$ cat config.mk
export PLATFORM = ihp-sg13g2
export DESIGN_NAME = multicycle_control_fsm
export DESIGN_NICKNAME = d
export VERILOG_FILES = /design/src/rtl/multicycle_control_fsm.sv
export SDC_FILE = /design/constraint.sdc
export NUM_CORES = 1
export LEC_CHECK = 0
export BUFFER_PORTS_ARGS = -buffer_cell sg13g2_buf_2
export CORE_AREA = 20 20 83 86
export CTS_CLUSTER_SIZE = 8
export DETAILED_ROUTE_END_ITERATION = 7
export DIE_AREA = 0 0 103 106
export PLACE_DENSITY = 0.52
export SLEW_MARGIN = 10
export SYNTH_ARGS = -nofsm -noshare
export SYNTH_HDL_FRONTEND = slang
export SYNTH_SLANG_ARGS = --single-unit
export TNS_END_PERCENT = 20
$ cat constraint.sdc
create_clock -name clk -period 2 [get_ports clk]
set_clock_uncertainty 0.1 [all_clocks]
set_input_delay 0.3 -clock clk [delete_from_list [all_inputs] [get_ports clk]]
set_output_delay 0.3 -clock clk [all_outputs]
set_load 0.02 [all_outputs]
$ cat src/rtl/multicycle_control_fsm.sv
// Sequencing controller for a multicycle RV32I datapath sharing one ALU and one memory port.
// Moore-style enables per state, except the branch PC load which follows the same-cycle ALU flags.
module multicycle_control_fsm #(
    parameter bit ILLEGAL_HALT = 1'b0
) (
    input  logic       clk,
    input  logic       rst,
    input  logic [6:0] op,
    input  logic [2:0] funct3,
    input  logic       funct7,
    input  logic       zero,
    input  logic       sign,
    input  logic       mem_ready,
    output logic       pc_write,
    output logic       adr_src,
    output logic       mem_write,
    output logic       ir_write,
    output logic       reg_write,
    output logic [1:0] result_src,
    output logic [1:0] alu_src_a,
    output logic [1:0] alu_src_b,
    output logic [1:0] imm_src,
    output logic [2:0] alu_control,
    output logic [3:0] state,
    output logic       illegal_instr
);

    localparam logic [3:0] FETCH     = 4'd0;
    localparam logic [3:0] DECODE    = 4'd1;
    localparam logic [3:0] MEM_ADR   = 4'd2;
    localparam logic [3:0] MEM_READ  = 4'd3;
    localparam logic [3:0] MEM_WB    = 4'd4;
    localparam logic [3:0] MEM_WRITE = 4'd5;
    localparam logic [3:0] EXEC_R    = 4'd6;
    localparam logic [3:0] EXEC_I    = 4'd7;
    localparam logic [3:0] ALU_WB    = 4'd8;
    localparam logic [3:0] BRANCH    = 4'd9;
    localparam logic [3:0] JAL       = 4'd10;
    localparam logic [3:0] HALT      = 4'd11;

    localparam logic [6:0] OP_LOAD   = 7'b0000011;
    localparam logic [6:0] OP_STORE  = 7'b0100011;
    localparam logic [6:0] OP_RTYPE  = 7'b0110011;
    localparam logic [6:0] OP_ITYPE  = 7'b0010011;
    localparam logic [6:0] OP_BRANCH = 7'b1100011;
    localparam logic [6:0] OP_JAL    = 7'b1101111;

    localparam logic [1:0] ALU_OP_ADD   = 2'd0;
    localparam logic [1:0] ALU_OP_SUB   = 2'd1;
    localparam logic [1:0] ALU_OP_FUNCT = 2'd2;

    localparam logic [2:0] ALU_ADD = 3'b000;
    localparam logic [2:0] ALU_SUB = 3'b001;
    localparam logic [2:0] ALU_AND = 3'b010;
    localparam logic [2:0] ALU_OR  = 3'b011;
    localparam logic [2:0] ALU_XOR = 3'b100;
    localparam logic [2:0] ALU_SLT = 3'b101;

    logic [3:0] state_reg;
    logic [3:0] state_next;

    logic       is_mem;
    logic       is_rtype;
    logic       is_itype;
    logic       is_branch;
    logic       is_jal;
    logic       op_legal;

    logic [1:0] alu_op;
    logic [2:0] funct_alu;
    logic       branch_take;

    logic       pc_write_raw;
    logic       mem_write_raw;
    logic       ir_write_raw;
    logic       reg_write_raw;

    assign is_mem    = (op == OP_LOAD) || (op == OP_STORE);
    assign is_rtype  = (op == OP_RTYPE);
    assign is_itype  = (op == OP_ITYPE);
    assign is_branch = (op == OP_BRANCH);
    assign is_jal    = (op == OP_JAL);
    assign op_legal  = is_mem || is_rtype || is_itype || is_branch || is_jal;

    // Immediate format follows the opcode in every state so the datapath can precompute it.
    always_comb begin
        case (op)
            OP_STORE:  imm_src = 2'b01;
            OP_BRANCH: imm_src = 2'b10;
            OP_JAL:    imm_src = 2'b11;
            default:   imm_src = 2'b00;
        endcase
    end

    // Subtract only for R-type with funct7 set; I-type addi never subtracts.
    always_comb begin
        case (funct3)
            3'b000:  funct_alu = (op[5] && funct7) ? ALU_SUB : ALU_ADD;
            3'b010:  funct_alu = ALU_SLT;
            3'b100:  funct_alu = ALU_XOR;
            3'b110:  funct_alu = ALU_OR;
            3'b111:  funct_alu = ALU_AND;
            default: funct_alu = ALU_ADD;
        endcase
    end

    always_comb begin
        case (alu_op)
            ALU_OP_SUB:   alu_control = ALU_SUB;
            ALU_OP_FUNCT: alu_control = funct_alu;
            default:      alu_control = ALU_ADD;
        endcase
    end

    always_comb begin
        case (funct3)
            3'b000:  branch_take = zero;
            3'b001:  branch_take = ~zero;
            3'b100:  branch_take = sign;
            default: branch_take = 1'b0;
        endcase
    end

    always_comb begin
        pc_write_raw  = 1'b0;
        adr_src       = 1'b0;
        mem_write_raw = 1'b0;
        ir_write_raw  = 1'b0;
        reg_write_raw = 1'b0;
        result_src    = 2'b00;
        alu_src_a     = 2'b00;
        alu_src_b     = 2'b00;
        alu_op        = ALU_OP_ADD;
        illegal_instr = 1'b0;
        state_next    = state_reg;
        case (state_reg)
            FETCH: begin
                alu_src_b  = 2'b10;
                result_src = 2'b10;
                if (mem_ready) begin
                    ir_write_raw = 1'b1;
                    pc_write_raw = 1'b1;
                    state_next   = DECODE;
                end
            end
            DECODE: begin
                alu_src_a = 2'b01;
                alu_src_b = 2'b01;
                if (is_mem) begin
                    state_next = MEM_ADR;
                end else if (is_rtype) begin
                    state_next = EXEC_R;
                end else if (is_itype) begin
                    state_next = EXEC_I;
                end else if (is_branch) begin
                    state_next = BRANCH;
                end else if (is_jal) begin
                    state_next = JAL;
                end else begin
                    state_next = ILLEGAL_HALT ? HALT : FETCH;
                end
                illegal_instr = ~op_legal;
            end
            MEM_ADR: begin
                alu_src_a  = 2'b10;
                alu_src_b  = 2'b01;
                state_next = op[5] ? MEM_WRITE : MEM_READ;
            end
            MEM_READ: begin
                adr_src = 1'b1;
                if (mem_ready) begin
                    state_next = MEM_WB;
                end
            end
            MEM_WB: begin
                result_src    = 2'b01;
                reg_write_raw = 1'b1;
                state_next    = FETCH;
            end
            MEM_WRITE: begin
                adr_src       = 1'b1;
                mem_write_raw = 1'b1;
                if (mem_ready) begin
                    state_next = FETCH;
                end
            end
            EXEC_R: begin
                alu_src_a  = 2'b10;
                alu_op     = ALU_OP_FUNCT;
                state_next = ALU_WB;
            end
            EXEC_I: begin
                alu_src_a  = 2'b10;
                alu_src_b  = 2'b01;
                alu_op     = ALU_OP_FUNCT;
                state_next = ALU_WB;
            end
            ALU_WB: begin
                reg_write_raw = 1'b1;
                state_next    = FETCH;
            end
            BRANCH: begin
                alu_src_a    = 2'b10;
                alu_op       = ALU_OP_SUB;
                pc_write_raw = branch_take;
                state_next   = FETCH;
            end
            JAL: begin
                // PC takes the target held in ALUOut while the ALU forms OldPC+4 for rd.
                alu_src_a    = 2'b01;
                alu_src_b    = 2'b10;
                pc_write_raw = 1'b1;
                state_next   = ALU_WB;
            end
            HALT: begin
                illegal_instr = 1'b1;
            end
            default: begin
                state_next = FETCH;
            end
        endcase
    end

    // Reset suppresses every architectural write so an aborted instruction leaves no side effects.
    assign pc_write  = pc_write_raw  & ~rst;
    assign mem_write = mem_write_raw & ~rst;
    assign ir_write  = ir_write_raw  & ~rst;
    assign reg_write = reg_write_raw & ~rst;
    assign state     = state_reg;

    always_ff @(posedge clk) begin
        if (rst) begin
            state_reg <= FETCH;
        end else begin
            state_reg <= state_next;
        end
    end

endmodule

$ cat ihp-sg13g2_excerpts/config.mk
# From ihp-sg13g2/config.mk (excerpt)
# A value set with ?= is a default, which the design's own settings replace.
export DONT_USE_CELLS += \
sg13g2_lgcp_1 \
sg13g2_sighold \
sg13g2_slgcp_1 \
sg13g2_dfrbp_2
export IO_PLACER_V ?= Metal2
export IO_PLACER_H ?= Metal3
export MIN_ROUTING_LAYER    ?= Metal2
export MAX_ROUTING_LAYER    ?= Metal5
$ cat ihp-sg13g2_excerpts/tech.lef
# From ihp-sg13g2/lef/sg13g2_tech.lef (excerpt)
LAYER Metal1
  TYPE ROUTING ;
  DIRECTION HORIZONTAL ;
  PITCH 0.42 ;
  WIDTH 0.16 ;
END Metal1
LAYER Metal2
  TYPE ROUTING ;
  DIRECTION VERTICAL ;
  PITCH 0.48 ;
  WIDTH 0.20 ;
END Metal2
LAYER Metal3
  TYPE ROUTING ;
  DIRECTION HORIZONTAL ;
  PITCH 0.42 ;
  WIDTH 0.20 ;
END Metal3
LAYER Metal4
  TYPE ROUTING ;
  DIRECTION VERTICAL ;
  PITCH 0.48 ;
  WIDTH 0.20 ;
END Metal4
LAYER Metal5
  TYPE ROUTING ;
  DIRECTION HORIZONTAL ;
  PITCH 0.42 ;
  WIDTH 0.20 ;
END Metal5
# From ihp-sg13g2/lef/sg13g2_stdcell.lef (excerpt)
SITE CoreSite
  CLASS CORE ;
  SIZE 0.48 BY 3.78 ;
END CoreSite
$ cat ihp-sg13g2_excerpts/setRC.tcl
# From ihp-sg13g2/setRC.tcl (excerpt)
# kohm/um and pF/um, for estimates until the routed wires are extracted.
set_layer_rc -layer Metal2 -resistance 2.53519E-03 -capacitance 1.69121E-04
set_layer_rc -layer Metal3 -resistance 1.54329E-03 -capacitance 1.82832E-04
set_layer_rc -layer Metal4 -resistance 6.31424E-04 -capacitance 1.66454E-04
set_layer_rc -layer Metal5 -resistance 6.84051E-04 -capacitance 8.57431E-05
set_wire_rc -signal -resistance 2.07259E-03 -capacitance 1.73072E-04
set_wire_rc -clock -resistance 2.48603E-03 -capacitance 1.44812E-04
$ cat ihp-sg13g2_excerpts/cells.lib
/* Excerpt of the cell library that the flow read, with its values unchanged. It holds, for a
   selection of cell families, the type with the most total area after synthesis (run 1). Some cells
   of the worst setup path after layout (run 1) are included. Delay tables are given for some arcs
   of that path, cut to the rows and columns near its slews and loads. Everything else is left out.
   */
/* ihp-sg13g2/lib/sg13g2_stdcell_typ_1p20V_25C.lib */
library (sg13g2_stdcell_typ_1p20V_25C) {
  delay_model : table_lookup;
  capacitive_load_unit (1,pf);
  leakage_power_unit : "1pW";
  time_unit : "1ns";
  voltage_unit : "1V";
  nom_temperature : 25;
  nom_voltage : 1.2;
  operating_conditions (sg13g2_stdcell_typ_1p20V_25C) {
    process : 1;
    temperature : 25;
    voltage : 1.2;
  }
  lu_table_template (TIMING_DELAY_7x7ds1) {
    variable_1 : input_net_transition;
    variable_2 : total_output_net_capacitance;
  }
  cell (sg13g2_a21oi_1) {
    area : 9.072;
    cell_leakage_power : 114.477;
    pin (Y) {
      direction : "output";
      function : "!((A1*A2)+B1)";
    }
    pin (A1) {
      direction : "input";
      capacitance : 0.00301392;
    }
    pin (A2) {
      direction : "input";
      capacitance : 0.00304949;
    }
    pin (B1) {
      direction : "input";
      capacitance : 0.00287829;
    }
  }
  cell (sg13g2_buf_2) {
    area : 9.072;
    pin (X) {
      direction : "output";
      function : "A";
      timing () {
        related_pin : "A";
        timing_sense : positive_unate;
        timing_type : combinational;
        cell_rise (TIMING_DELAY_7x7ds1) {
          index_1 ("0.0186, 0.0966, 0.174");
          index_2 ("0.001, 0.0468, 0.078");
          values ( \
            "0.0560683, 0.126202, 0.169967", \
            "0.0935084, 0.164723, 0.20844", \
            "0.117733, 0.190429, 0.234213" \
          );
        }
      }
    }
    pin (A) {
      direction : "input";
      capacitance : 0.00261926;
    }
  }
  cell (sg13g2_dfrbpq_1) {
    area : 48.9888;
    cell_leakage_power : 510.516;
    pin (Q) {
      direction : "output";
      function : "IQ";
      timing () {
        related_pin : "CLK";
        timing_sense : non_unate;
        timing_type : rising_edge;
        cell_fall (TIMING_DELAY_7x7ds1) {
          index_1 ("0.0186, 0.0966");
          index_2 ("0.0234, 0.039");
          values ( \
            "0.209118, 0.243731", \
            "0.246853, 0.281603" \
          );
        }
      }
    }
    pin (CLK) {
      direction : "input";
      capacitance : 0.00276968;
    }
    pin (D) {
      direction : "input";
      capacitance : 0.00141962;
    }
    pin (RESET_B) {
      direction : "input";
      capacitance : 0.00508666;
    }
    ff (IQ,IQN) {
      clear : "RESET_B'";
      clocked_on : "CLK";
      next_state : "D";
    }
  }
  cell (sg13g2_nor2_1) {
    area : 7.2576;
    cell_leakage_power : 82.9235;
    pin (Y) {
      direction : "output";
      function : "!(A+B)";
    }
    pin (A) {
      direction : "input";
      capacitance : 0.00304068;
    }
    pin (B) {
      direction : "input";
      capacitance : 0.00291906;
    }
  }
  cell (sg13g2_nor4_1) {
    area : 10.8864;
    pin (Y) {
      direction : "output";
      function : "!(A+B+C+D)";
      timing () {
        related_pin : "C";
        timing_sense : negative_unate;
        timing_type : combinational;
        cell_rise (TIMING_DELAY_7x7ds1) {
          index_1 ("0.0186, 0.0966, 0.174");
          index_2 ("0.001, 0.0234");
          values ( \
            "0.0976314, 0.364548", \
            "0.121566, 0.390387", \
            "0.138547, 0.414868" \
          );
        }
      }
    }
    pin (A) {
      direction : "input";
      capacitance : 0.00298675;
    }
    pin (B) {
      direction : "input";
      capacitance : 0.003003;
    }
    pin (C) {
      direction : "input";
      capacitance : 0.00297233;
    }
    pin (D) {
      direction : "input";
      capacitance : 0.00283259;
    }
  }
  cell (sg13g2_o21ai_1) {
    area : 9.072;
    pin (Y) {
      direction : "output";
      function : "!((A1+A2)*B1)";
      timing () {
        related_pin : "A2";
        timing_sense : negative_unate;
        timing_type : combinational;
        cell_rise (TIMING_DELAY_7x7ds1) {
          index_1 ("0.0186, 0.0966");
          index_2 ("0.001, 0.0234, 0.039");
          values ( \
            "0.0584838, 0.216364, 0.323736", \
            "0.0878974, 0.251992, 0.359716" \
          );
        }
      }
    }
    pin (A1) {
      direction : "input";
      capacitance : 0.00337155;
    }
    pin (A2) {
      direction : "input";
      capacitance : 0.0033406;
    }
    pin (B1) {
      direction : "input";
      capacitance : 0.00320963;
    }
  }
}
* Word level (Yosys, flattened, before mapping)
Cells that the tools add are included.
Word-level totals: bits in registers 4, input bits 16, output and inout bits 21, logic and storage cells 79
Cells by class: reductions and logical operators 17, equal/unequal tests 27, muxes and demuxes 26, bitwise logic cells 8
Operators by type and width (count):
- 4-bit 2-to-1 mux | 8
- 4-bit one-hot mux with 7 select lines | 1
- 4-bit by 3-bit equality test with 1-bit output, second input constant | 4
- 4-bit equality test, second input constant | 4
- 2-bit one-hot mux with 2 select lines | 4
- 3-bit one-hot mux with 5 select lines | 1
- 7-bit by 6-bit equality test with 1-bit output, second input constant | 2
- 7-bit equality test, second input constant | 2
- 2-bit OR reduction | 5
- 3-bit equality test, second input constant | 3
- 4-bit by 2-bit equality test with 1-bit output, second input constant | 2
- 7-bit by 2-bit equality test with 1-bit output, second input constant | 1
- 7-bit by 5-bit equality test with 1-bit output, second input constant | 1
- 1-bit 2-to-1 mux | 6
- 2-bit inequality test, second input constant | 3
- 1-bit one-hot mux with 3 select lines | 2
- 2-bit one-hot mux with 3 select lines | 1
- 3-bit one-hot mux with 2 select lines | 1
- 3-bit OR reduction | 2
- 1-bit logical OR | 5
- 1-bit AND | 4
- 4-bit by 1-bit equality test with 1-bit output, second input constant | 1
- 4-bit logical NOT | 1
- 1-bit NOT | 4
- 10 further kinds | 10

* Depth between registers and ports, before layout
Gate-level depths: netlist (run 1).
word-level depth 8, depth in mapped cells 5, mapped depth without buffers 4

* Worst setup path before layout (run 1)
No wires, ideal clock.
path kind register -> output, from reg state_reg[1] (netlist: state[1]), to out pc_write, path buffers 1, cell stages (with the launch flop) 6, arrival time 0.935 ns, data required time 1.600 ns, slack 0.665 ns, path through dfrbpq_1 buf_4 nand2_1 o21ai_1 nor2_1 nor4_1
Between the ends: longest elaborated chain between the ends 3, elaborated cells on any way between the ends 5, classes of those cells eq/ne: 2; mux: 1; bitwise: 1; reduce/logical: 1
Ends and longest elaborated chain:
- start: declaration | line 59 | logic [3:0] state_reg;
- start signal: assignment | line 235 | state_reg <= state_next;
- 4-bit equality test / 4-bit logical NOT (equally long branches) | line 136 | case (state_reg)
- 1-bit one-hot mux with 3 select lines * | line 136
- 1-bit AND * | line 225 | assign pc_write = pc_write_raw & ~rst;
- end: declaration | line 14 | output logic pc_write,
Mark *: on every way between the ends. The rest lies on a longest branch, timed or not.

* Worst setup path in the final report (run 1)
from reg state_reg[3] (netlist: state[3]), to out pc_write
The elaborated chain is that of the path after synthesis.

* Cells and area after synthesis (run 1), for the excerpt's cell types
Cells by type:
- dfrbpq_1 | count 4, area of all instances 196.0 um^2
- nor2_1 | count 15, area of all instances 108.9 um^2
- a21oi_1 | count 9, area of all instances 81.6 um^2
- o21ai_1 | count 9, area of all instances 81.6 um^2
- nor4_1 | count 5, area of all instances 54.4 um^2
- buf_2 | count 1, area of all instances 9.1 um^2
- types not in the excerpt (22) | count 60, area of all instances 653.1 um^2
- total | count 103, area of all instances 1184.7 um^2

* Worst setup path after layout (run 1), arc by arc
With extracted wires. A load is pins plus wire; the timer also models wire resistance, so a delay can differ from the table's value at that load.
Start of the path: path kind register -> output, launch clock arrival 0.1407 ns
Arc by arc:
- dfrbpq_1 | timing arc CLK -> Q, transitions rise -> fall, wire delay to the input 0.0000 ns, input transition 0.0360 ns, fanout 8, load 0.0282 pF, cell delay 0.2282 ns, output arrival 0.3688 ns
- buf_1 | timing arc A -> X, transitions fall -> fall, wire delay to the input 0.0002 ns, input transition 0.0922 ns, fanout 4, load 0.0160 pF, cell delay 0.1215 ns, output arrival 0.4905 ns
- or2_1 | timing arc A -> X, transitions fall -> fall, wire delay to the input 0.0001 ns, input transition 0.0589 ns, fanout 5, load 0.0208 pF, cell delay 0.1652 ns, output arrival 0.6558 ns
- o21ai_1 | timing arc A2 -> Y, transitions fall -> rise, wire delay to the input 0.0001 ns, input transition 0.0811 ns, fanout 1, load 0.0059 pF, cell delay 0.1174 ns, output arrival 0.7734 ns
- nor2_1 | timing arc B -> Y, transitions rise -> fall, wire delay to the input 0.0001 ns, input transition 0.0986 ns, fanout 1, load 0.0059 pF, cell delay 0.0603 ns, output arrival 0.8337 ns
- nor4_1 | timing arc C -> Y, transitions fall -> rise, wire delay to the input 0.0001 ns, input transition 0.0493 ns, fanout 1, load 0.0045 pF, cell delay 0.1486 ns, output arrival 0.9823 ns
- buf_2 | timing arc A -> X, transitions rise -> rise, wire delay to the input 0.0000 ns, input transition 0.1368 ns, fanout 1, load 0.0233 pF, cell delay 0.1409 ns, output arrival 1.1232 ns
At the end point: arrival time 1.1236 ns, data required time 1.6000 ns, slack 0.4764 ns

==> metrics.md, run 1 <==
| Metric | Value |
|---|---|
| Top_reg_cell synth | `dfrbpq_1` |
| Pwr Density | `205 nW/µm²` |
| Count of clock tree sinks | `4` |
| GP Congestion | `0.573` |
| Largest net degree at the start of global routing | `9` |
| CTS tree | `done` |
| Worst hold path class | `flop to flop` |
| Net Sw Power | `0.115 mW` |
| Num CTS Buffers | `3` |
| Pins over their fanout limit | `0` |
| Mapped Cells | `103` |
| Slew headroom | `92.3%` |
| Worst slew pin tran | `0.194 ns` |
| DR vias | `851` |
| Reg2reg path depth | `6` |
| Fraction of power spent switching nets | `35.8%` |
| TNS Setup | `0 ns` |
| Max Slew Vio Count | `0` |
| Combinational share of power | `46.3%` |
| Register share of total power | `37.6%` |
| Share of cells above drive strength 1 | `29.1%` |
| Gr usage total | `4.59%` |
| Setup violators final | `0` |
| Area Overhead vs Synth | `31.5%` |
| RSZ-0062 raised after global routing | `no` |
| CP required | `1.60 ns` |
| Ys Warns | `1` |
| Max reg flops | `4` |
| Site Rows | `16` |
| Die H | `106 µm` |
| Tmin final | `1.52 ns` |
| First-pass GRT wire length | `5460 µm` |
| Critical Path Max Stage Delay | `0.23 ns` |
| Peak supply drop | `0.893 mV` |
| Max capacitance violation total | `0` |
| R2r endpoint | `state[1]` |
| Vias in the first global route | `851` |
| Crit path max-delay family | `simple AND/OR/NAND/NOR gates` |
| WP depth | `6` |
| Most common cell in the netlist | `nor2_1` |
| Yosys top cell by area | `dfrbpq_1` |
| Die area | `10900 µm²` |
| Root Driver | `buf_2` |
| Initial antenna violation count | `0` |
| Filler Cell Count | `278` |
| Setup crit end | `pc_write` |
| Setup crit start | `state[3]` |
| Clock Pin Slew Worst Setup and Hold Paths | `0.04 ns` |
| Top cell type's share of synthesized area | `16.5%` |
| WL final | `3460 µm` |
| Clock power frac | `16.0%` |
| Detailed Place HPWL | `2910 µm` |
| DRC viols | `0` |
| Iteration-0 DRC Markers | `67` |
| CORE AREA | `3770 µm²` |
| IO Port Bufs | `36` |
| Die W | `103 µm` |
| Vias/cell | `5.75` |
| Fmax | `656 MHz` |
| Setup bufs post-CTS | `0` |
| Post_cts resized | `0` |
| Tap Cells | `0` |
| Unique masters post-synth | `28` |
| Worst skew pair latency | `0.14 ns` |
| Leakage | `139 nW` |
| Outcome | `finished, final reports clean` |
| Synth top area cells | `dfrbpq_1, nor2_1, a21oi_1, o21ai_1, xnor2_1` |
| Fin worst setup slack | `0.476 ns` |
| Worst reg2reg startpoint | `state[3]` |
| Crit-path cells | `buf_1 -> or2_1 -> o21ai_1 -> nor2_1 -> nor4_1 -> buf_2` |
| Worst-path maximum fanout | `8` |
| Antenna viol nets, final | `0` |
| H-tree levels | `1` |
| Wire length per cell | `23.4 µm` |
| Final-report hold violation count | `0` |
| Drt pass-1 iters | `4` |
| Nets | `166` |
| R2R Setup Slk | `0.73 ns` |
| Kind of critical path | `flop to output port` |
| Post-synthesis sequential area ratio | `16.5%` |
| Crit path DAT | `1.12 ns` |
| Number of buffers and inverters on the critical path | `2` |
| I/O Pins | `37` |
| Seq cells post-synth | `4` |
| Synthesized area | `1180 µm²` |
| CP max-delay cell | `dfrbpq_1` |
| CTS Buffer Depth | `2` |
| Synth cell count leaders | `nor2_1, a21oi_1, o21ai_1, nor3_1, inv_1` |
| Initial Util | `31.4%` |
| Critical Path Source Type | `flop` |
| Fin crit share | `76.2%` |
| Cts hold-fix bufs | `0` |
| Worst Setup End Kind | `output port` |
| Antenna diode count | `0` |
| Post-Place Setup Slack | `0.606 ns` |
| Internal | `0.205 mW` |
| GRT overflow | `0` |
| Mean Syn Cell Area | `11.5 µm²` |
[per-stage QoR]
step | total power, mW | area, µm² | utilization, % | cells | hold slack [ns]
detailed placement | 0.270 | 1530 | 40.6 | 145 | 0.283
CTS | 0.322 | 1560 | 41.3 | 148 | 0.291
global route | 0.344 | 1560 | 41.3 | 148 | 0.340
floorplan | 0.218 | 1210 | - | 106 | 0.350
global placement | 0.271 | 1530 | 40.6 | 145 | 0.268
finish | 0.320 | 1560 | 41.3 | 148 | 0.287
[final cells by class]
class / instances / area [µm²] / share of cell area, %
tie cells: 4 / 29.0 / 1.86
multi-input cells: 86 / 882 / 56.6
repair buffers: 45 / 392 / 25.1
inverters: 6 / 32.7 / 2.10
flip-flops and latches: 4 / 196 / 12.6
clock buffers: 3 / 27.2 / 1.75
[power by group through the flow]
stage | Sequential (mW) | Clock (mW) | Combinational, mW
floorplan | 0.124 | 0 | 0.0939
global placement | 0.122 | 0 | 0.150
finish | 0.120 | 0.0514 | 0.148
detailed placement | 0.121 | 0 | 0.149
global route | 0.121 | 0.0585 | 0.164
CTS | 0.120 | 0.0522 | 0.149
[cell usage in the layout, fill, tap and decap left out]
cell	instances
dfrbpq_1	4
tiehi	4
nand2_1	4
nand3b_1	5
nand2b_1	4
mux2_1	1
nor3_1	7
nor2b_1	3
and2_1	1
xor2_1	1
or2_1	3
nor4_1	5
and4_1	1
buf_1	9
xnor2_1	5
nor2_1	15
a22oi_1	3
or3_1	1
a221oi_1	3
a21oi_1	9
inv_1	6
nor4_2	1
o21ai_1	9
nor2_2	1
and3_1	2
buf_2	39
nor3_2	2
[cells by family after synthesis]
group                     count (synthesis)  share of synthesized area, %
DFF                                       4                          16.5
xor gates and xnor gates                  6                          7.35
other                                     1                         0.613
buffers and inverters                    12                          8.42
muxes                                     1                          1.53
AOI/OAI and AO/OA                        24                          20.2
and+or+nand+nor                          55                          45.3
[worst register-to-register path: stages (launching register included)]
cell and delay (ns):
dfrbpq_1 0.23, buf_1 0.12, or2_1 0.17, buf_1 0.14, nor2_2 0.12, a221oi_1 0.11, a221oi_1 0.15
[metal layers]
| metal | GRT usage, % | routed length (µm) | share of wire, % |
|---|---|---|---|
| Metal5 | 0 | 0 | 0 |
| Metal4 | 0 | 28 | 0.81 |
| Metal3 | 7.50 | 1640 | 47 |
| Metal2 | 11.4 | 1800 | 52 |
[how the worst min path moves through the flow]
stage,start,end,slack [ns],cells after the start
after floorplan,mem_ready,state[2],0.35,3
after global placement,state[0],state[0],0.27,2
after detailed placement,state[0],state[0],0.28,2
after CTS,state[0],state[0],0.29,2
after global routing,state[0],state[0],0.34,2
final,state[0],state[0],0.29,2
(Power assumes the default switching activity.)
==> run 2, diff against run 1 <==
==> constraint.sdc (replaced) <==
create_clock -name clk -period 1.5 [get_ports clk]
set_clock_uncertainty 0.1 [all_clocks]
set_input_delay 0.225 -clock clk [delete_from_list [all_inputs] [get_ports clk]]
set_output_delay 0.225 -clock clk [all_outputs]
set_load 0.02 [all_outputs]
==> metrics.md, run 2 (synthesis results as in run 1) <==
| Metric | Value |
|---|---|
| Outcome | `finished, final reports clean` |
| Reg2reg path depth | `5 (-1)` |
| Worst skew pair latency | `0.14 ns (about the same)` |
| Drt pass-1 iters | `4 (unchanged)` |
| Detailed Place HPWL | `3080 µm (+5.9%)` |
| Hold Crit Start | `mem_ready` |
| Fin crit share | `91.1%` |
| Cts hold-fix bufs | `0 (unchanged)` |
| Commonest non-fill, non-tap cells in the layout | `buf_2, nor2_1, a21oi_1, o21ai_1, buf_1` |
| Setup violators final | `0 (unchanged)` |
| Clock power frac | `15.2% (-0.8 points)` |
| Vias/cell | `5.57 (-3.1%)` |
| Die W | `103 µm (unchanged)` |
| DR vias | `830 (-2.5%)` |
| Site Rows | `16 (unchanged)` |
| CORE AREA | `3770 µm² (unchanged)` |
| Fin Hold WS | `0.277 ns (-0.00994 ns)` |
| H-tree levels | `1 (unchanged)` |
| Clock Pin Slew Worst Setup and Hold Paths | `0.03 ns (about the same)` |
| GP Congestion | `0.552 (-3.6%)` |
| IO Port Bufs | `36 (unchanged)` |
| First-pass GRT wire length | `5650 µm (+3.4%)` |
| Crit path DAT | `1.04 ns (-0.08 ns)` |
| Internal | `0.275 mW (+34%)` |
| RSZ-0062 raised after global routing | `no` |
| Nets | `167 (+0.60%)` |
| Num CTS Buffers | `3 (unchanged)` |
| Hold endpoint | `state[2]` |
| Initial antenna violation count | `0 (unchanged)` |
| Max reg flops | `4 (unchanged)` |
| Filler Cell Count | `257 (-7.6%)` |
| Combinational share of power | `47.1% (+0.8 points)` |
| DRC viols | `0 (unchanged)` |
| Finished Layout Cells | `149 (+0.68%)` |
| Iteration-0 DRC Markers | `41 (-39%)` |
| Fmax | `732 MHz` |
| Root Driver | `buf_2` |
| R2R Setup Slk | `0.27 ns (-0.46 ns)` |
| TNS Setup | `0 ns (unchanged)` |
| Storage element area | `196 µm² (unchanged)` |
| Antenna diode count | `0 (unchanged)` |
| # placed instances | `146 (+0.69%)` |
| Gr usage total | `4.72% (+0.13 points)` |
| Die H | `106 µm (unchanged)` |
| Area of the multi-input gates | `882 µm² (unchanged)` |
| Max Slew Vio Count | `0 (unchanged)` |
| GRT overflow | `0 (unchanged)` |
| Pins over their fanout limit | `0 (unchanged)` |
| Count of clock tree sinks | `4 (unchanged)` |
| Peak supply drop | `0.741 mV (-17%)` |
| WL final | `3650 µm (+5.3%)` |
| Leakage | `142 nW (+2.5%)` |
| Largest net degree at the start of global routing | `9 (unchanged)` |
| Fraction of power spent switching nets | `35.5% (-0.27 points)` |
| Share of cells above drive strength 1 | `30.2% (+1.1 points)` |
| Critical Path Source Type | `flop` |
| Tmin final | `1.37 ns` |
| CP required | `1.17 ns (-0.43 ns)` |
| I/O Pins | `37 (unchanged)` |
| Net Sw Power | `0.152 mW (+32%)` |
| Die area | `10900 µm² (unchanged)` |
| Register share of total power | `37.8% (+0.2 points)` |
| Wire length per cell | `24.5 µm (+4.6%)` |
| Worst hold path class | `primary input to flop` |
| R2r endpoint | `state[1]` |
| Max capacitance violation total | `0 (unchanged)` |
| Final-report hold violation count | `0 (unchanged)` |
| Kind of critical path | `flop to output port` |
| Worst slew pin tran | `0.212 ns (+0.0180 ns)` |
| Antenna viol nets, final | `0 (unchanged)` |
| Worst hold stages | `3 (+1)` |
| Power Total | `0.427 mW (+33%)` |
| Area Overhead vs Synth | `32.5%` |
| Initial Util | `31.4% (unchanged)` |
| CTS tree | `done` |
| Vias in the first global route | `862 (+1.3%)` |
| Slew headroom | `91.6% (-0.72 points)` |
| CTS Buffer Depth | `2 (unchanged)` |
| Most common cell after layout, fill and taps aside | `buf_2` |
| Pwr Density | `272 nW/µm² (+32%)` |
| Worst-path maximum fanout | `6 (-2)` |
| Tap Cells | `0 (unchanged)` |
| Worst reg2reg startpoint | `state[1]` |
| Worst Setup End Kind | `output port` |
==> run 2: per-stage QoR <==
stage	instance area [µm²]	worst slack, ns	utilization, %
2_1_floorplan	1210	0.240	-
3_3_place_gp	1540	0.271	40.8
3_5_place_dp	1540	0.259	40.8
4_1_cts	1570	0.120	41.5
5_1_grt	1570	0.0202	41.6
6_report	1570	0.134	41.6
==> run 2: power by group through the flow <==
stage               logic (mW)  clock network (mW)  registers, mW
floorplan                0.125                   0          0.166
global placement         0.203                   0          0.163
detailed placement       0.202                   0          0.163
CTS                      0.202              0.0662          0.162
global route             0.221              0.0717          0.162
finish                   0.201              0.0647          0.161
==> run 2: worst max path at each step <==
stage	depth (start not counted)	slack, ns	from	end
2_1_floorplan	5	0.24	state[1]	pc_write
6_report	5	0.13	state[3]	alu_control[0]
3_5_place_dp	6	0.26	op[4]	imm_src[0]
5_1_grt	5	0.02	state[1]	pc_write
3_3_place_gp	6	0.27	state[3]	pc_write
4_1_cts	5	0.12	state[3]	alu_control[0]
==> run 2: cell type report <==
| type | instances | share of cell area (%) |
|---|---|---|
| timing repair buffer | 46 | 25.7 |
| inverter | 6 | 2.08 |
| multi-input combinational | 86 | 56.2 |
| tie | 4 | 1.85 |
| clock buffer | 3 | 1.73 |
| sequential | 4 | 12.5 |
==> run 2: timing repair <==
action / 4_1_cts / 5_1_grt
endpoints found under the setup margin: 0 / 1
gates resized for setup: 0 / 1
setup buffers: 0 / 0
==> run 2: worst max-delay path: stages (launching register included) <==
cell	delay [ns]
dfrbpq_1	0.22
buf_2	0.13
nor2b_1	0.17
nand3b_1	0.15
o21ai_1	0.12
buf_2	0.13
==> run 2: routing by layer <==
metal	track usage [%]	vias to the layer above	wire (µm)
Metal1	-	457	-
Metal4	0	0	8
Metal5	0	-	0
Metal3	6.95	4	1590
Metal2	12.8	369	2050
==> run 3, diff against run 2 <==
--- a/config.mk
+++ b/config.mk
@@ -7,6 +7,7 @@
 export LEC_CHECK = 0
 export BUFFER_PORTS_ARGS = -buffer_cell sg13g2_buf_2
 export CORE_AREA = 20 20 83 86
+export CTS_BUF_LIST = sg13g2_buf_4 sg13g2_buf_8
 export CTS_CLUSTER_SIZE = 8
 export DETAILED_ROUTE_END_ITERATION = 7
 export DIE_AREA = 0 0 103 106
==> constraint.sdc (replaced) <==
create_clock -name clk -period 1.4 [get_ports clk]
set_clock_uncertainty 0.1 [all_clocks]
set_input_delay 0.21 -clock clk [delete_from_list [all_inputs] [get_ports clk]]
set_output_delay 0.21 -clock clk [all_outputs]
set_load 0.02 [all_outputs]
==> metrics.md, run 3 (synthesis results as in run 1) <==
| Metric | Value |
|---|---|
| Initial Util | `31.4% (unchanged)` |
| Crit path DAT | `1.02 ns (-0.02 ns)` |
| Critical Path Max Stage Delay | `0.22 ns (about the same)` |
| Pins over their fanout limit | `0 (unchanged)` |
| Num CTS Buffers | `3 (unchanged)` |
| H-tree levels | `1 (unchanged)` |
| Peak supply drop | `0.896 mV (+21%)` |
| Tmin final | `1.33 ns` |
| Crit path max-delay family | `simple AND/OR/NAND/NOR gates` |
| Root Driver | `buf_4` |
| WL final | `3630 µm (-0.63%)` |
| Finished Layout Cells | `150 (+0.67%)` |
| Vias/cell | `5.88 (+5.6%)` |
| Fin Hold WS | `0.235 ns (-0.0427 ns)` |
| CORE AREA | `3770 µm² (unchanged)` |
| Storage element area | `196 µm² (unchanged)` |
| Fin crit share | `95.0%` |
| Number of buffers and inverters on the critical path | `1 (-1)` |
| Filler Cell Count | `267 (+3.9%)` |
| Fin worst setup slack | `0.0698 ns (-0.0645 ns)` |
| Post-Place Setup Slack | `0.158 ns (-0.101 ns)` |
| Power Total | `0.500 mW (+17%)` |
| Initial antenna violation count | `0 (unchanged)` |
| Count of clock tree sinks | `4 (unchanged)` |
| Fmax | `752 MHz` |
| Critical Path Source Type | `flop` |
| Worst slew pin tran | `0.214 ns (+0.00249 ns)` |
| Clock power frac | `21.6% (+6.4 points)` |
| Fraction of power spent switching nets | `33.7% (-1.8 points)` |
| Max reg flops | `4 (unchanged)` |
| Net Sw Power | `0.169 mW (+11%)` |
| Slew headroom | `91.5% (-0.099 points)` |
| Area Overhead vs Synth | `37.7%` |
| Die area | `10900 µm² (unchanged)` |
| # placed instances | `147 (+0.68%)` |
| Antenna viol nets, final | `0 (unchanged)` |
| Leakage | `137 nW (-3.8%)` |
| Internal | `0.332 mW (+21%)` |
| CP required | `1.09 ns (-0.08 ns)` |
| GP Congestion | `0.547 (-0.83%)` |
| IO Port Bufs | `36 (unchanged)` |
| First-pass GRT wire length | `5690 µm (+0.64%)` |
| Commonest non-fill, non-tap cells in the layout | `buf_2, nor2_1, buf_1` |
| DRC viols | `0 (unchanged)` |
| Area of the multi-input gates | `907 µm² (+2.9%)` |
| Clock Pin Slew Worst Setup and Hold Paths | `0.03 ns (about the same)` |
| Detailed Place HPWL | `3070 µm (-0.55%)` |
| Crit-path cells | `or2_1 -> o21ai_1 -> nor2_1 -> nor4_1 -> buf_2` |
| Share of cells above drive strength 1 | `31.3% (+1.1 points)` |
| Final-report hold violation count | `0 (unchanged)` |
| Site Rows | `16 (unchanged)` |
| CTS Buffer Depth | `2 (unchanged)` |
| Setup violators final | `0 (unchanged)` |
| Die W | `103 µm (unchanged)` |
| Kind of critical path | `flop to output port` |
| Combinational share of power | `43.9% (-3.2 points)` |
| Cts hold-fix bufs | `0 (unchanged)` |
| I/O Pins | `37 (unchanged)` |
| Reg2reg path depth | `5 (unchanged)` |
| TNS Setup | `0 ns (unchanged)` |
| Most common cell after layout, fill and taps aside | `buf_2` |
| Wire length per cell | `24.2 µm (-1.3%)` |
| Worst skew pair latency | `0.15 ns (about the same)` |
| Pwr Density | `307 nW/µm² (+13%)` |
| RSZ-0062 raised after global routing | `yes` |
| Gr usage total | `4.68% (-0.039 points)` |
| Worst Setup End Kind | `output port` |
| Max capacitance violation total | `0 (unchanged)` |
| Iteration-0 DRC Markers | `36 (-12%)` |
| DR vias | `882 (+6.3%)` |
| Vias in the first global route | `882 (+2.3%)` |
| CP max-delay cell | `dfrbpq_1` |
| Largest net degree at the start of global routing | `9 (unchanged)` |
| Nets | `168 (+0.60%)` |
| Worst-path maximum fanout | `6 (unchanged)` |
| Outcome | `finished, final reports clean` |
| Tap Cells | `0 (unchanged)` |
| Die H | `106 µm (unchanged)` |
| Worst hold stages | `3 (unchanged)` |
| Drt pass-1 iters | `4 (unchanged)` |
| GRT overflow | `0 (unchanged)` |
| Max Slew Vio Count | `0 (unchanged)` |
| Register share of total power | `34.6% (-3.2 points)` |
| CTS tree | `done` |
| Worst hold path class | `primary input to flop` |
| Antenna diode count | `0 (unchanged)` |
| WP depth | `5 (unchanged)` |
[run 3: power groups by stage]
stage / clock (mW) / sequential [mW] / combinational [mW]
6_report: 0.108 / 0.173 / 0.219
4_1_cts: 0.111 / 0.173 / 0.217
3_3_place_gp: 0 / 0.175 / 0.215
3_5_place_dp: 0 / 0.174 / 0.216
2_1_floorplan: 0 / 0.177 / 0.134
5_1_grt: 0.119 / 0.175 / 0.241
[run 3: metrics by stage]
stage	instance area, µm²	util [%]
floorplan	1210	-
global placement	1550	41.0
detailed placement	1550	41.0
CTS	1590	42.1
global route	1630	43.2
finish	1630	43.2
[run 3: area by class of cell]
type / count / area share [%]
Clock buffer: 3 / 2.67
Inverter: 6 / 2.00
Multi-Input combinational cell: 86 / 55.6
Sequential cell: 4 / 12.0
Tie cell: 4 / 1.78
Timing Repair Buffer: 47 / 25.9
[run 3: what timing repair did]
item	4_1_cts	5_1_grt
setup endpoints to repair	1	6
gates resized for setup	0	6
gates cloned	0	0
setup buffers	0	0
[run 3: per-layer routing]
metal   track usage, %  wire, µm
Metal3            7.47      1690
Metal4               0        67
Metal2            11.9      1870
Metal5               0         0
[run 3: worst paths after layout]
check | from | end | slack [ns]
worst max-delay path | state[3] | pc_write | 0.07
worst min-delay path | mem_ready | state[2] | 0.23
worst max register to register | state[3] | state[1] | 0.19
worst min register to register | state[0] | state[0] | 0.32
[run 3: worst register-to-register path, stage by stage (launching register included)]
cell	delay, ns
dfrbpq_1	0.22
or2_1	0.19
buf_1	0.15
nor2_2	0.12
a221oi_1	0.11
a221oi_1	0.17
